$ cat config.mk
export PLATFORM = ihp-sg13g2
export DESIGN_NAME = fifo_packer
export DESIGN_NICKNAME = d
export VERILOG_FILES = /design/src/rtl/fifo_pkg.sv /design/src/rtl/fifo_packer_timer.sv /design/src/rtl/fifo_packer.sv
export SDC_FILE = /design/constraint.sdc
export NUM_CORES = 1
export LEC_CHECK = 0
export ABC_AREA = 1
export BUFFER_PORTS_ARGS = -buffer_cell sg13g2_buf_2
export CORE_MARGIN = 25
export CORE_UTILIZATION = 40
export CTS_CLUSTER_SIZE = 7
export DETAILED_ROUTE_END_ITERATION = 10
export PLACE_DENSITY = 0.63
export SETUP_SLACK_MARGIN = 0.1
export SYNTH_ARGS = -nofsm -noshare
export SYNTH_HDL_FRONTEND = slang
export SYNTH_SLANG_ARGS = --single-unit
$ cat constraint.sdc
create_clock -name clk_i -period 1 [get_ports clk_i]
set_input_delay 0.2 -clock clk_i [delete_from_list [all_inputs] [get_ports clk_i]]
set_output_delay 0.2 -clock clk_i [all_outputs]
set_load 0.01 [all_outputs]
$ cat src/rtl/fifo_pkg.sv
// Shared types and helpers for the FIFO read-side blocks.
package fifo_pkg;

  typedef enum logic {
    FILL = 1'b0,
    HOLD = 1'b1
  } packer_state_e;

  // Width of an index into n entries; never narrower than one bit.
  function automatic int idx_width(input int n);
    return (n > 1) ? $clog2(n) : 1;
  endfunction

endpackage

$ cat src/rtl/fifo_packer_timer.sv
// Idle counter for fifo_packer: pulses expire once idle has held for
// TimeoutCycles-1 consecutive cycles. Only used with FIFO_PACKER_TIMEOUT_EN.
module fifo_packer_timer
  import fifo_pkg::*;
#(
  parameter int TimeoutCycles = 16
) (
  input  logic clk_i,
  input  logic rst_i,
  input  logic idle,
  output logic expire
);

  localparam int TW = idx_width(TimeoutCycles);

  logic [TW-1:0] count;

  assign expire = (count == TW'(TimeoutCycles - 1));

  // Stops at expiry; the flush it triggers leaves FILL, which drops idle.
  always_ff @(posedge clk_i or posedge rst_i) begin
    if (rst_i)                count <= '0;
    else if (idle && !expire) count <= count + TW'(1);
    else                      count <= '0;
  end

endmodule

$ cat src/rtl/fifo_packer.sv
// Packs PackRatio FIFO words into one valid/ready beat with a lane keep mask.
// Define FIFO_PACKER_TIMEOUT_EN to auto-flush partial beats after an idle timeout.
module fifo_packer
  import fifo_pkg::*;
#(
  parameter int WordLength    = 8,
  parameter int PackRatio     = 4,
  parameter int TimeoutCycles = 16
) (
  input  logic                            clk_i,
  input  logic                            rst_i,
  input  logic                            fifo_empty_i,
  input  logic [WordLength-1:0]           fifo_data_i,
  output logic                            fifo_rd_o,
  input  logic                            flush_i,
  output logic [WordLength*PackRatio-1:0] m_data_o,
  output logic [PackRatio-1:0]            m_keep_o,
  output logic                            m_valid_o,
  input  logic                            m_ready_i
);

  localparam int CW = idx_width(PackRatio);
  localparam logic [CW-1:0] LAST = CW'(PackRatio - 1);

  if (PackRatio < 2 || TimeoutCycles < 2) begin : g_bad_params
    $error("fifo_packer: PackRatio and TimeoutCycles must both be >= 2");
  end

  packer_state_e                        state, state_nxt;
  logic [CW-1:0]                        cnt, cnt_nxt;
  logic [PackRatio-1:0][WordLength-1:0] lanes, lanes_nxt;
  logic [PackRatio-1:0]                 keep, keep_nxt;
  logic                                 pop;
  logic                                 flush_req;

`ifdef FIFO_PACKER_TIMEOUT_EN
  logic expire;
  logic idle;

  assign idle      = (state == FILL) && (keep != '0) && !pop;
  assign flush_req = flush_i || expire;

  fifo_packer_timer #(
    .TimeoutCycles(TimeoutCycles)
  ) u_timer (
    .clk_i  (clk_i),
    .rst_i  (rst_i),
    .idle   (idle),
    .expire (expire)
  );
`else
  assign flush_req = flush_i;
`endif

  always_comb begin
    state_nxt = state;
    cnt_nxt   = cnt;
    lanes_nxt = lanes;
    keep_nxt  = keep;
    pop       = 1'b0;
    case (state)
      FILL: begin
        pop = !fifo_empty_i;
        if (pop) begin
          lanes_nxt[cnt] = fifo_data_i;
          keep_nxt[cnt]  = 1'b1;
          if (cnt == LAST) state_nxt = HOLD;
          else             cnt_nxt   = cnt + CW'(1);
        end
        // keep_nxt already includes this cycle's pop, so it is flushed too.
        if (flush_req && (keep_nxt != '0)) state_nxt = HOLD;
      end
      HOLD: begin
        pop = m_ready_i && !fifo_empty_i;
        if (m_ready_i) begin
          state_nxt = FILL;
          lanes_nxt = '0;
          keep_nxt  = '0;
          cnt_nxt   = '0;
          if (pop) begin
            lanes_nxt[0] = fifo_data_i;
            keep_nxt[0]  = 1'b1;
            cnt_nxt      = CW'(1);
          end
        end
      end
      default: state_nxt = FILL;
    endcase
    if (rst_i) pop = 1'b0;
  end

  always_ff @(posedge clk_i or posedge rst_i) begin
    if (rst_i) begin
      state <= FILL;
      cnt   <= '0;
      lanes <= '0;
      keep  <= '0;
    end else begin
      state <= state_nxt;
      cnt   <= cnt_nxt;
      lanes <= lanes_nxt;
      keep  <= keep_nxt;
    end
  end

  assign fifo_rd_o = pop;
  assign m_data_o  = lanes;
  assign m_keep_o  = keep;
  assign m_valid_o = (state == HOLD);

endmodule

======== Yosys cells after proc, flatten, opt, wreduce, memory -nomap -nowiden ========
Index checks and enable logic that the tools add are counted.
word-level totals
  register bits ........................... 39
  latch bits .............................. 0
  memory bits (writable) .................. 0
  bits in read-only memories .............. 0
  word-level logic and storage cells ...... 49
  memories kept ........................... 0
cells by class
  $add $sub $neg .......................... 1
  $mul .................................... 0
  div/mod/pow operators ................... 0
  magnitude comparators ................... 2
  eq/ne operators ......................... 4
  shift operators ......................... 0
  muxes and demuxes ....................... 26
  bitwise logic cells ..................... 2
  reductions and logical operators ........ 7
operators by type and width
  kind                   count
  $mux W32               2
  $pmux W32 S2           1
  $bwmux W32             1
  $demux W8 S2           1
  $mux W8                2
  $mux W4                3
  $mux W1                8
  $pmux W4 S2            1
  $mux W2                3
  $ne A2 B2 Y1 const B   3
  $or A4 B4 Y4           1
  $pmux W1 S2            2
  $pmux W2 S2            1
  $reduce_bool A4 Y1     1
  $logic_and A1 B1 Y1    3
  $lt A2 B3 Y1 const B   1
  $reduce_and A3 Y1      1
  $add A2 B1 Y2 const B  1
  $demux W1 S2           1
  $eq A2 B2 Y1 const B   1
  $ge A2 B1 Y1 const B   1
  $reduce_and A2 Y1      1
  $logic_not A1 Y1       1
  $not A1 Y1             1

======== Depth between registers and ports, before layout ========
Gate-level depths: netlist of run 1.
  word-level depth ........................ 11
  depth in mapped cells ................... 8

======== Least setup slack after synthesis of run 1 ========
OpenSTA, ideal clock, no wires.
  path kind ............................... flip-flop to flip-flop
  start ................................... register cnt[0]
  end ..................................... register lanes, in the netlist m_data_o[15]
  data arrival time ....................... 800 ps
  data required time ...................... 874 ps
  slack ................................... 73 ps
  cell stages (with the launch flop) ...... 8
  clock period less this slack ............ 927 ps
  cells stage by stage .................... dfrbpq_1 > inv_4 > nor2_2 > nand2_2 > nand2_2 > buf_8 > nand4_1 > o21ai_1
between the ends
  longest elaborated chain between the ends .. 7
RTL lines
  what                                                                RTL line            RTL
  start, declared                                                     fifo_packer.sv:30   logic [CW-1:0] cnt, cnt_nxt;
  start signal, assigned                                              fifo_packer.sv:100  cnt <= cnt_nxt;
  $lt A2 B3 Y1 (not written as such) or $ge A2 B1 Y1 (tied branches)  fifo_packer.sv:65   lanes_nxt[cnt] = fifo_data_i;
  $logic_and A1 B1 Y1 (not written as such)                           fifo_packer.sv:65
  $mux W8 (not written as such)                                       fifo_packer.sv:65
  $demux W8 S2 (*)                                                    fifo_packer.sv:65
  $bwmux W32 (*)                                                      fifo_packer.sv:65
  $mux W32 (*)                                                        fifo_packer.sv:64   if (pop) begin
  $pmux W32 S2 (*)                                                    fifo_packer.sv:61   case (state)
  end signal, assigned                                                fifo_packer.sv:101  lanes <= lanes_nxt;
  end, declared                                                       fifo_packer.sv:31   logic [PackRatio-1:0][WordLength-1:0] lanes, lanes_nxt;
Mark *: on every way between the ends. The rest lies on a longest branch, timed or not. The select of a mux whose other input is x is not followed.
A chain may end at the register's enable or synchronous reset.

======== Worst setup path after layout of run 1 ========
  start ................................... register cnt[1]
  end ..................................... register keep[0] (netlist: m_keep_o[0])
between the ends
  longest elaborated chain between the ends .. 8
RTL lines
  what                                                                RTL line            RTL
  $lt A2 B3 Y1 (not written as such) or $ge A2 B1 Y1 (tied branches)  fifo_packer.sv:66   keep_nxt[cnt] = 1'b1;
  $logic_and A1 B1 Y1 (not written as such)                           fifo_packer.sv:66
  $mux W1 (not written as such)                                       fifo_packer.sv:66
  $demux W1 S2 (*)                                                    fifo_packer.sv:66
  $or A4 B4 Y4 (no source line) (*)                                   -
  $mux W4 (*)                                                         fifo_packer.sv:64
  $mux W4 (*)                                                         fifo_packer.sv:61
  $pmux W4 S2 (*)                                                     fifo_packer.sv:61
  end signal, assigned                                                fifo_packer.sv:102  keep <= keep_nxt;
  end, declared                                                       fifo_packer.sv:32   logic [PackRatio-1:0] keep, keep_nxt;
Marked as above.

==> results by group, run 1 <==
Clock network
  – CTS H-tree depth: 3
  – Later-pin clock latency in the skew report: 0.23 ns
  – # hold bufs at CTS: 0
  – Deepest clock path buffer count: 2
  – Clock root buffer: buf_4
  – Clock transition at path regs: 0.05 ns
  – Clock sinks: 39
  – CTS tree: done
  – CTS buffer count: 9

STA
  – Worst slew margin: 91.4%
  – Max-fanout violation count: 0
  – Setup WS post-layout: 0.0509 ns
  – Final cycle utilization of the critical path: 94.9%
  – Max Transition Viols Final: 0
  – Final Hold Violating Endpoints: 0
  – Worst-Margin Slew: 0.217 ns
  – Final period demand of the worst path: 0.949 ns
  – Final setup vio count: 0
  – Post-Route Setup TNS: 0 ns
  – RSZ-0062 raised after global routing: yes
  – Clock skew: 0.00724 ns
  – FMAX: 1.05 GHz
  – Hold slack: 0.136 ns

Synthesis
  – Syn Std Cell Area: 3290 um^2
  – Area leader, netlist: dfrbpq_1
  – Syn nets: 210
  – Post-synth top area share: 58.0%
  – Cells after Synth: 197
  – Synthesized area per cell: 16.7 um^2
  – Synthesis Warnings: 1
  – Post-synthesis sequential area ratio: 58.0%
  – Flops & latches, synth: 39
  – Cell variety after synth: 23
  – Top post-synthesis cells by area: dfrbpq_1 58%, o21ai_1 9.6%, nand4_1 7.9%
  – Main synth FF type: dfrbpq_1
  – Synth top cells by count: 39 x dfrbpq_1, 39 x inv_1, 35 x o21ai_1

Worst setup path
  – Critical-path maximum fanout: 7
  – Crit start category: flop
  – Sum of buffers and inverters on the critical path: 5
  – Reg2reg setup slack: 0.05 ns
  – Crit Path Class: reg2reg
  – Cell family with most CP delay: buffers and inverters
  – Crit-path cells: nor2_2, nand3_1, buf_1, buf_1, buf_1, buf_1, buf_1, nand3_1
  – Req. time, crit path: 1.12 ns
  – FF-to-FF path depth: 8
  – Worst stage delay on the critical path: 0.23 ns
  – Slowest-stage cell, CP: dfrbpq_2
  – Most used cell, CP: buf_1
  – Setup crit end kind: flop
  – Critical path arrival: 1.07 ns
  – CP Depth: 8

Floorplanning
  – Width of the die: 141 um
  – N_taps: 0
  – Core Region: 7850 um^2
  – DIE AREA: 19,800 um^2
  – Initial core utilization: 42.0%
  – Die Span Y: 141 um
  – # IOs: 51
  – Rows: 23

Final layout
  – Post-route design area: 4470 um^2
  – Antenna Cells: 0
  – Final Net Count: 318
  – Area Growth Syn to Fin: 35.6%
  – Share of cells above drive strength 1: 34.2%

Placement
  – Placer Congestion: 0.507
  – Cell Area, Placed: 3990 um^2
  – Detailed Place HPWL: 5590 um
  – Pre-CTS setup slack: 0.00607 ns
  – Number of buffers added on ports: 50

Drt
  – Antenna viol nets, final: 0
  – Via total after detailed routing: 1,685
  – DRT iter0 DRCs: 70
  – Drt drc: 0
  – Vias per cell: 5.44
  – DRT Pass-1 Iters: 4
  – WL final: 7830 um
  – DR WL/cell: 25.3 um

Run
  – MaxCap Viol Count: 0

GRT
  – Antenna violations before repair: 0
  – Largest net degree at the start of global routing: 9
  – First-pass GRT wire length: 11,200 um
  – Number of global-route vias before repair: 1,734
  – Grt total ovfl: 0
  – All-layer global routing usage: 5.36%

Power
  – Power, Total: 6.15 mW
  – Maximum vdd drop: 11.4 mV
  – Leakage power: 240 nW
  – P per Cell Area: 1380 nW/um^2

Worst hold path
  – Hold Crit Depth: 3
  – Hold Crit Class: in2reg

Outcome
  – Outcome: finished clean
metal layers:
| metal | vias up | wire length (um) | share of wire [%] | track usage [%] |
|---|---|---|---|---|
| Metal5 | - | 0 | 0 | 0 |
| Metal4 | 0 | 99 | 1.3 | 0 |
| Metal3 | 19 | 3560 | 45 | 8.91 |
| Metal2 | 746 | 4170 | 53 | 13.0 |
| Metal1 | 920 | - | - | - |
worst min-delay path: stages:
cell,delay [ns]
buf_2,0.06
nand2_1,0.03
a21oi_1,0.05
area by class of cell:
class	instances	area [um^2]
fillers	432	3380
multi-input cells	109	1050
clock inverters	1	5.44
clock buffers	15	174
repair buffers	105	1070
inverters	41	247
flip-flops and latches	39	1920
stage by stage:
step / std cells / util, %
floorplan: 197 / -
global placement: 270 / 50.9
detailed placement: 270 / 50.9
CTS: 296 / 54.4
global route: 310 / 56.9
finish: 310 / 56.9
report_power, final:
group          internal, mW  switching (mW)
combinational          1.10            1.16
sequential             2.89           0.221
clock                 0.400           0.378
total                  4.39            1.76
final timing paths:
kind                                          from                  endpoint
setup / recovery                cnt[1]$_DFFE_PP0P_   m_keep_o[0]$_DFFE_PP0P_
hold / removal                             flush_i       m_valid_o$_DFF_PP0_
setup reg to reg                cnt[1]$_DFFE_PP0P_   m_keep_o[0]$_DFFE_PP0P_
hold reg to reg            m_data_o[4]$_DFFE_PP0P_   m_data_o[4]$_DFFE_PP0P_
max in group asynchronous                    rst_i  m_data_o[31]$_DFFE_PP0P_
min in group asynchronous                    rst_i   m_keep_o[3]$_DFFE_PP0P_
cell usage in the layout, fill, tap and decap left out, drive strengths merged:
| cell type | instances |
|---|---|
| nor2b | 3 |
| inv | 42 |
| nand3 | 12 |
| nor3 | 1 |
| nand2b | 3 |
| nor2 | 8 |
| a21o | 1 |
| a22oi | 1 |
| o21ai | 35 |
| nand2 | 16 |
| dfrbpq | 39 |
| nand4 | 24 |
| a21oi | 5 |
| buf | 120 |
timing repair:
| item | 4_1_cts | 5_1_grt |
|---|---|---|
| gates resized for setup | 8 | 16 |
| pin swaps | 5 | 6 |
| endpoints found under the setup margin | 29 | 35 |
| setup buffers | 10 | 14 |
logic make-up (layout without fill, tap and decap cells):
kind of cell    after synthesis  count (layout)  synth area share (%)
compound gates               42              42                  11.9
flops                        39              39                  58.0
buf+inv                      49             162                  10.6
simple gates                 67              67                  19.4
sequential cells by signal, summed over array words and instances, names as in the netlist:
| name | cells |
|---|---|
| m_valid_o | 1 |
| cnt | 2 |
| m_keep_o | 4 |
| m_data_o | 32 |
Power figures use the tool's default switching activity.
==> inputs of run 2 (changes only) <==
Settings changed: PLACE_DENSITY 0.63 to 0.66.
==> run 2 against run 1 <==
Critical path depth shrank 4. Combinational power is 2% higher. Sequential power hardly changed.
==> results by group, run 2 (synthesis gave the netlist of run 1 again) <==
Drt
  – Drt drc: 0 (unchanged)
  – DRT iter0 DRCs: 95 (was 70)
  – Vias per cell: 5.39 (was 5.44)
  – Via total after detailed routing: 1,649 (was 1,685)
  – WL final: 7600 um (was 7830 um)
  – Antenna viol nets, final: 0 (unchanged)
  – DR WL/cell: 24.8 um (was 25.3 um)
  – DRT Pass-1 Iters: 4 (unchanged)

Worst setup path
  – Worst stage delay on the critical path: 0.23 ns (about the same)
  – Crit Path Class: reg2out (was reg2reg)
  – Slowest-stage cell, CP: dfrbpq_2 (unchanged)
  – Sum of buffers and inverters on the critical path: 2 (was 5)
  – Req. time, crit path: 0.80 ns (was 1.12 ns)
  – CP Depth: 4 (was 8)
  – Crit start category: flop (unchanged)
  – FF-to-FF path depth: 7 (was 8)
  – Cell family with most CP delay: flip-flops (was buffers and inverters)
  – Crit-path cells: inv_4, nor2_2, nor3_2, buf_2 (was nor2_2, nand3_1, buf_1, buf_1, buf_1, buf_1, buf_1, nand3_1)
  – Setup crit end kind: output pin (was flop)
  – Critical-path maximum fanout: 5 (was 7)
  – Critical path arrival: 0.72 ns (was 1.07 ns)

STA
  – Final period demand of the worst path: 0.924 ns (was 0.949 ns)
  – Worst-Margin Slew: 0.240 ns (was 0.217 ns)
  – Max Transition Viols Final: 0 (unchanged)
  – Hold slack: 0.151 ns (was 0.136 ns)
  – Final Hold Violating Endpoints: 0 (unchanged)
  – Clock skew: 0.00736 ns (was 0.00724 ns)
  – FMAX: 1.08 GHz (was 1.05 GHz)
  – Max-fanout violation count: 0 (unchanged)
  – Final setup vio count: 0 (unchanged)
  – Final cycle utilization of the critical path: 92.4% (was 94.9%)
  – RSZ-0062 raised after global routing: yes (unchanged)
  – Worst slew margin: 90.4% (was 91.4%)

Floorplanning
  – Width of the die: 141 um (unchanged)
  – # IOs: 51 (unchanged)
  – Initial core utilization: 42.0% (unchanged)
  – Core Region: 7850 um^2 (unchanged)
  – Rows: 23 (unchanged)
  – DIE AREA: 19,800 um^2 (unchanged)
  – N_taps: 0 (unchanged)
  – Die Span Y: 141 um (unchanged)

Power
  – Sw Share: 28.3% (was 28.6%)
  – Power, Total: 6.18 mW (was 6.15 mW)
  – Leakage power: 239 nW (was 240 nW)
  – P per Cell Area: 1390 nW/um^2 (was 1380 nW/um^2)
  – Sw power: 1.75 mW (was 1.76 mW)
  – Power Internal: 4.43 mW (was 4.39 mW)
  – Sequential power share: 50.4% (was 50.6%)
  – Clock network fraction of design power: 12.4% (was 12.7%)
  – Maximum vdd drop: 28.1 mV (was 11.4 mV)
  – Comb pwr share: 37.2% (was 36.7%)

Final layout
  – Final Net Count: 314 (was 318)
  – Antenna Cells: 0 (unchanged)
  – Most frequent cells in the layout: 57 x buf_2, 38 x inv_1, 36 x buf_1, 36 x dfrbpq_1, 35 x o21ai_1 (was 60 x buf_2, 37 x inv_1, 37 x buf_1, 36 x dfrbpq_1, 35 x o21ai_1)
  – Share of cells above drive strength 1: 34.6% (was 34.2%)
  – Area Growth Syn to Fin: 35.1% (was 35.6%)
  – Fill cells: 443 (was 432)
  – Footprint of the multi-input gates: 1070 um^2 (was 1050 um^2)
  – Commonest non-fill, non-tap cell in the layout: buf_2 (unchanged)
  – Area taken by flip-flops and latches: 1920 um^2 (unchanged)
  – Largest register FFs: 32 (unchanged)

Clock network
  – # hold bufs at CTS: 0 (unchanged)
  – Later-pin clock latency in the skew report: 0.23 ns (about the same)
  – Clock sinks: 39 (unchanged)
  – CTS buffer count: 9 (unchanged)
  – CTS H-tree depth: 3 (unchanged)
  – Deepest clock path buffer count: 2 (unchanged)
  – Clock transition at path regs: 0.04 ns (was 0.05 ns)
  – Clock root buffer: buf_4 (unchanged)
  – CTS tree: done (unchanged)

Outcome
  – Outcome: finished clean (unchanged)

GRT
  – Largest net degree at the start of global routing: 9 (unchanged)
  – All-layer global routing usage: 5.22% (was 5.36%)
  – Antenna violations before repair: 0 (unchanged)
  – First-pass GRT wire length: 11,200 um (about the same)
  – Grt total ovfl: 0 (unchanged)
  – Number of global-route vias before repair: 1,685 (was 1,734)

Worst hold path
  – Hold Crit Depth: 3 (unchanged)
  – Hold Crit Class: in2reg (unchanged)

Placement
  – Placer Congestion: 0.525 (was 0.507)
  – Detailed Place HPWL: 5650 um (was 5590 um)
  – Number of buffers added on ports: 50 (unchanged)

Run
  – MaxCap Viol Count: 0 (unchanged)
-- run 2: worst register-to-register path: cells and delay by family, from the launching register on --
kind	cells	stage delay, ns
flops	1	0.22
compound gates	2	0.15
simple gates	2	0.15
buf+inv	3	0.26
-- run 2: power by group through the flow --
stage | combinational, mW | clock [mW] | sequential, mW
6_report | 2.30 | 0.768 | 3.11
4_1_cts | 2.09 | 0.781 | 3.11
2_1_floorplan | 0.966 | 0 | 3.21
3_3_place_gp | 1.94 | 0 | 3.13
5_1_grt | 2.54 | 0.849 | 3.17
3_5_place_dp | 1.96 | 0 | 3.15
-- run 2: worst paths after layout --
path	from	slack, ns	end
max	m_valid_o$_DFF_PP0_	0.08	fifo_rd_o
min	flush_i	0.15	m_valid_o$_DFF_PP0_
max reg2reg	m_valid_o$_DFF_PP0_	0.08	m_data_o[25]$_DFFE_PP0P_
min reg2reg	m_data_o[19]$_DFFE_PP0P_	0.30	m_data_o[19]$_DFFE_PP0P_
max in group asynchronous	rst_i	0.49	cnt[0]$_DFFE_PP0P_
min in group asynchronous	rst_i	0.28	m_data_o[9]$_DFFE_PP0P_
-- run 2: layout make-up --
class / instances / area share [%]
multi-input combinational: 109 / 24.0
inverter: 41 / 5.34
clock buffer: 15 / 3.92
timing repair buffer: 101 / 23.5
sequential: 39 / 43.1
clock inverter: 1 / 0.122
-- run 2: per-stage QoR --
stage / cells / area, um^2 / util, % / worst slack [ns] / TNS, ns
2_1_floorplan: 197 / 3300 / - / 0.111 / 0
3_3_place_gp: 269 / 4010 / 51.1 / 0.0134 / 0
5_1_grt: 306 / 4450 / 56.7 / 0.0101 / 0
6_report: 306 / 4450 / 56.7 / 0.0755 / 0
3_5_place_dp: 269 / 4010 / 51.1 / -0.0339 / -0.0892
4_1_cts: 293 / 4290 / 54.6 / 0.0901 / 0
-- run 2: per-layer routing --
layer / GRT usage [%] / wire (um)
Metal2: 13.2 / 4180
Metal3: 8.28 / 3310
Metal4: 0 / 113
Metal5: 0 / 0
-- run 2: timing repair --
item | 4_1_cts | 5_1_grt
resized for setup | 6 | 15
setup buffers | 8 | 13
endpoints found under the hold margin | 0 | 0
endpoints found under the setup margin | 30 | 35
pin swaps | 3 | 6
==> inputs of run 3 (changes only) <==
Settings changed: CORE_UTILIZATION 40 to 45, PLACE_DENSITY 0.66 to 0.73.
==> run 3 against run 2 <==
Final area decreased by 0.98%. Non-clock buffer count increased by 1. Total power shrank 1.0%. Clock-buffer cell count stayed put. Largest cell class unchanged.
==> results by group, run 3 (synthesis gave the netlist of run 1 again) <==
STA
  – Final period demand of the worst path: 0.946 ns (was 0.924 ns)
  – Worst-Margin Slew: 0.168 ns (was 0.240 ns)
  – RSZ-0062 raised after global routing: yes (unchanged)
  – Final setup vio count: 0 (unchanged)
  – Final Hold Violating Endpoints: 0 (unchanged)
  – Final cycle utilization of the critical path: 94.6% (was 92.4%)
  – FMAX: 1.06 GHz (was 1.08 GHz)
  – Max Transition Viols Final: 0 (unchanged)
  – Worst slew margin: 93.3% (was 90.4%)
  – Setup WS post-layout: 0.0543 ns (was 0.0755 ns)
  – Max-fanout violation count: 0 (unchanged)
  – Clock skew: 0.00445 ns (was 0.00736 ns)
  – Post-Route Setup TNS: 0 ns (unchanged)

Clock network
  – Clock transition at path regs: 0.04 ns (about the same)
  – CTS H-tree depth: 3 (unchanged)
  – CTS tree: done (unchanged)
  – Clock sinks: 39 (unchanged)
  – Deepest clock path buffer count: 2 (unchanged)
  – Later-pin clock latency in the skew report: 0.22 ns (was 0.23 ns)
  – Clock root buffer: buf_4 (unchanged)
  – # hold bufs at CTS: 0 (unchanged)
  – CTS buffer count: 9 (unchanged)

Outcome
  – Outcome: finished clean (unchanged)

Worst hold path
  – Hold Crit Class: in2reg (unchanged)
  – Hold_sp: flush_i (unchanged)
  – Hold Crit Endpoint: m_valid_o$_DFF_PP0_ (unchanged)
  – Hold Crit Depth: 3 (unchanged)

Floorplanning
  – # IOs: 51 (unchanged)
  – N_taps: 0 (unchanged)
  – Width of the die: 136 um (was 141 um)
  – Core Region: 7070 um^2 (was 7850 um^2)
  – Rows: 22 (was 23)
  – Initial core utilization: 46.6% (was 42.0%)
  – Die Span Y: 136 um (was 141 um)
  – DIE AREA: 18,400 um^2 (was 19,800 um^2)

GRT
  – Grt total ovfl: 0 (unchanged)
  – Number of global-route vias before repair: 1,714 (was 1,685)
  – Metal4 Track Usage GR: 0% (unchanged)
  – First-pass GRT wire length: 10,700 um (was 11,200 um)
  – Grt Metal3 use: 8.64% (was 8.28%)
  – All-layer global routing usage: 5.44% (was 5.22%)
  – Metal2 Use GR: 13.7% (was 13.2%)
  – Largest net degree at the start of global routing: 9 (unchanged)
  – Antenna violations before repair: 0 (unchanged)
  – GRT busiest layer: Metal2 (unchanged)

Final layout
  – Area Growth Syn to Fin: 33.8% (was 35.1%)
  – Largest register FFs: 32 (unchanged)
  – Commonest non-fill, non-tap cell in the layout: buf_2 (unchanged)
  – Most frequent cells in the layout: 58 x buf_2, 39 x buf_1, 38 x inv_1, 36 x dfrbpq_1, 35 x o21ai_1 (was 57 x buf_2, 38 x inv_1, 36 x buf_1, 36 x dfrbpq_1, 35 x o21ai_1)
  – Final Net Count: 315 (was 314)
  – Non-filler instance count after layout: 307 (was 306)
  – Share of cells above drive strength 1: 32.2% (was 34.6%)
  – Antenna Cells: 0 (unchanged)
  – Final Util: 62.4% (was 56.7%)

Worst setup path
  – Crit Path Class: reg2reg (was reg2out)
  – Req. time, crit path: 1.09 ns (was 0.80 ns)
  – Reg2reg setup slack: 0.05 ns (was 0.08 ns)
  – Critical path arrival: 1.04 ns (was 0.72 ns)
  – Worst stage delay on the critical path: 0.23 ns (about the same)
  – Setup crit end kind: flop (was output pin)
  – Critical-path maximum fanout: 7 (was 5)
  – Crit start category: flop (unchanged)
  – FF-to-FF path depth: 8 (was 7)
  – Reg2Reg Capture Point: m_data_o[12]$_DFFE_PP0P_ (was m_data_o[25]$_DFFE_PP0P_)
  – Crit-path cells: buf_8, inv_8, nor2_2, nand2_2, nand2_2, buf_8, nand4_1, o21ai_1 (was inv_4, nor2_2, nor3_2, buf_2)
  – RR Startpoint: cnt[0]$_DFFE_PP0P_ (was m_valid_o$_DFF_PP0_)
  – Slowest-stage cell, CP: dfrbpq_2 (unchanged)

Power
  – Sequential power share: 50.8% (was 50.4%)
  – Sw power: 1.75 mW (about the same)
  – Leakage power: 195 nW (was 239 nW)
  – Comb pwr share: 36.9% (was 37.2%)
  – Maximum vdd drop: 15.3 mV (was 28.1 mV)
  – Clock network fraction of design power: 12.3% (was 12.4%)
  – Power Internal: 4.36 mW (was 4.43 mW)
  – Sw Share: 28.6% (was 28.3%)
  – P per Cell Area: 1390 nW/um^2 (about the same)

Drt
  – Via total after detailed routing: 1,707 (was 1,649)
  – DRT iter0 DRCs: 125 (was 95)
  – Vias per cell: 5.56 (was 5.39)
  – Antenna viol nets, final: 0 (unchanged)
  – DRT Pass-1 Iters: 4 (unchanged)
  – WL final: 7480 um (was 7600 um)
  – DR WL/cell: 24.4 um (was 24.8 um)
  – Drt drc: 0 (unchanged)

Placement
  – Number of buffers added on ports: 50 (unchanged)
  – Pre-CTS setup slack: -0.0184 ns (was -0.0339 ns)
  – Placed insts: 266 (was 269)
  – Placer Congestion: 0.531 (was 0.525)
  – Detailed Place HPWL: 5430 um (was 5650 um)

Run
  – MaxCap Viol Count: 0 (unchanged)
==> run 3: cell types whose count changed in the layout (fill, tap and decap cells not counted), sizes merged <==
cell,before,now
buf,116,117
==> run 3: layout make-up <==
type,instances,area (um^2)
fill,369,2660
sequential,39,1920
multi-input combinational,109,1050
timing repair buffer,102,1020
inverter,41,245
clock buffer,15,174
clock inverter,1,5.44
==> run 3: how the worst max path moves through the flow <==
stage                              from  cells past startpoint  slack, ns                  endpoint
global route         cnt[0]$_DFFE_PP0P_                      8     -0.003  m_data_o[12]$_DFFE_PP0P_
detailed placement         fifo_empty_i                      7      -0.02  m_data_o[28]$_DFFE_PP0P_
floorplan            cnt[0]$_DFFE_PP0P_                      7       0.11  m_data_o[15]$_DFFE_PP0P_
CTS                 m_valid_o$_DFF_PP0_                      6       0.06  m_data_o[15]$_DFFE_PP0P_
finish               cnt[0]$_DFFE_PP0P_                      8       0.05  m_data_o[12]$_DFFE_PP0P_
global placement           fifo_empty_i                      7     -0.004  m_data_o[25]$_DFFE_PP0P_
==> run 3: routing by layer <==
metal,wire [um],vias up
Metal5,0,-
Metal4,211,0
Metal3,3140,45
Metal2,4130,754
Metal1,-,908
==> run 3: timing repair <==
item                                    4_1_cts  5_1_grt
setup buffers                                 9       16
pin swaps                                     4        5
gates resized for setup                       8       10
endpoints found under the setup margin       30       34
==> run 3: power groups by stage <==
stage	logic, mW	clock network (mW)	registers [mW]
after detailed placement	1.85	0	3.14
after global routing	2.49	0.827	3.15
final	2.25	0.754	3.10
after global placement	1.83	0	3.12
after CTS	1.98	0.767	3.11
after floorplan	0.966	0	3.21
==> run 3: metrics by stage <==
stage	power, mW	area [um^2]	hold WS, ns
detailed placement	4.99	3950	0.291
CTS	5.86	4230	0.141
finish	6.11	4410	0.148
global placement	4.95	3950	0.289
floorplan	4.17	3300	0.301
global route	6.47	4410	0.134
==> run 3: worst max-delay path, delay by kind of cell, from the launching register on <==
family,cells,cell delay (ns)
buffers and inverters,3,0.21
flip-flops,1,0.23
AND/OR/NAND/NOR,4,0.31
AO/OA/AOI/OAI,1,0.06
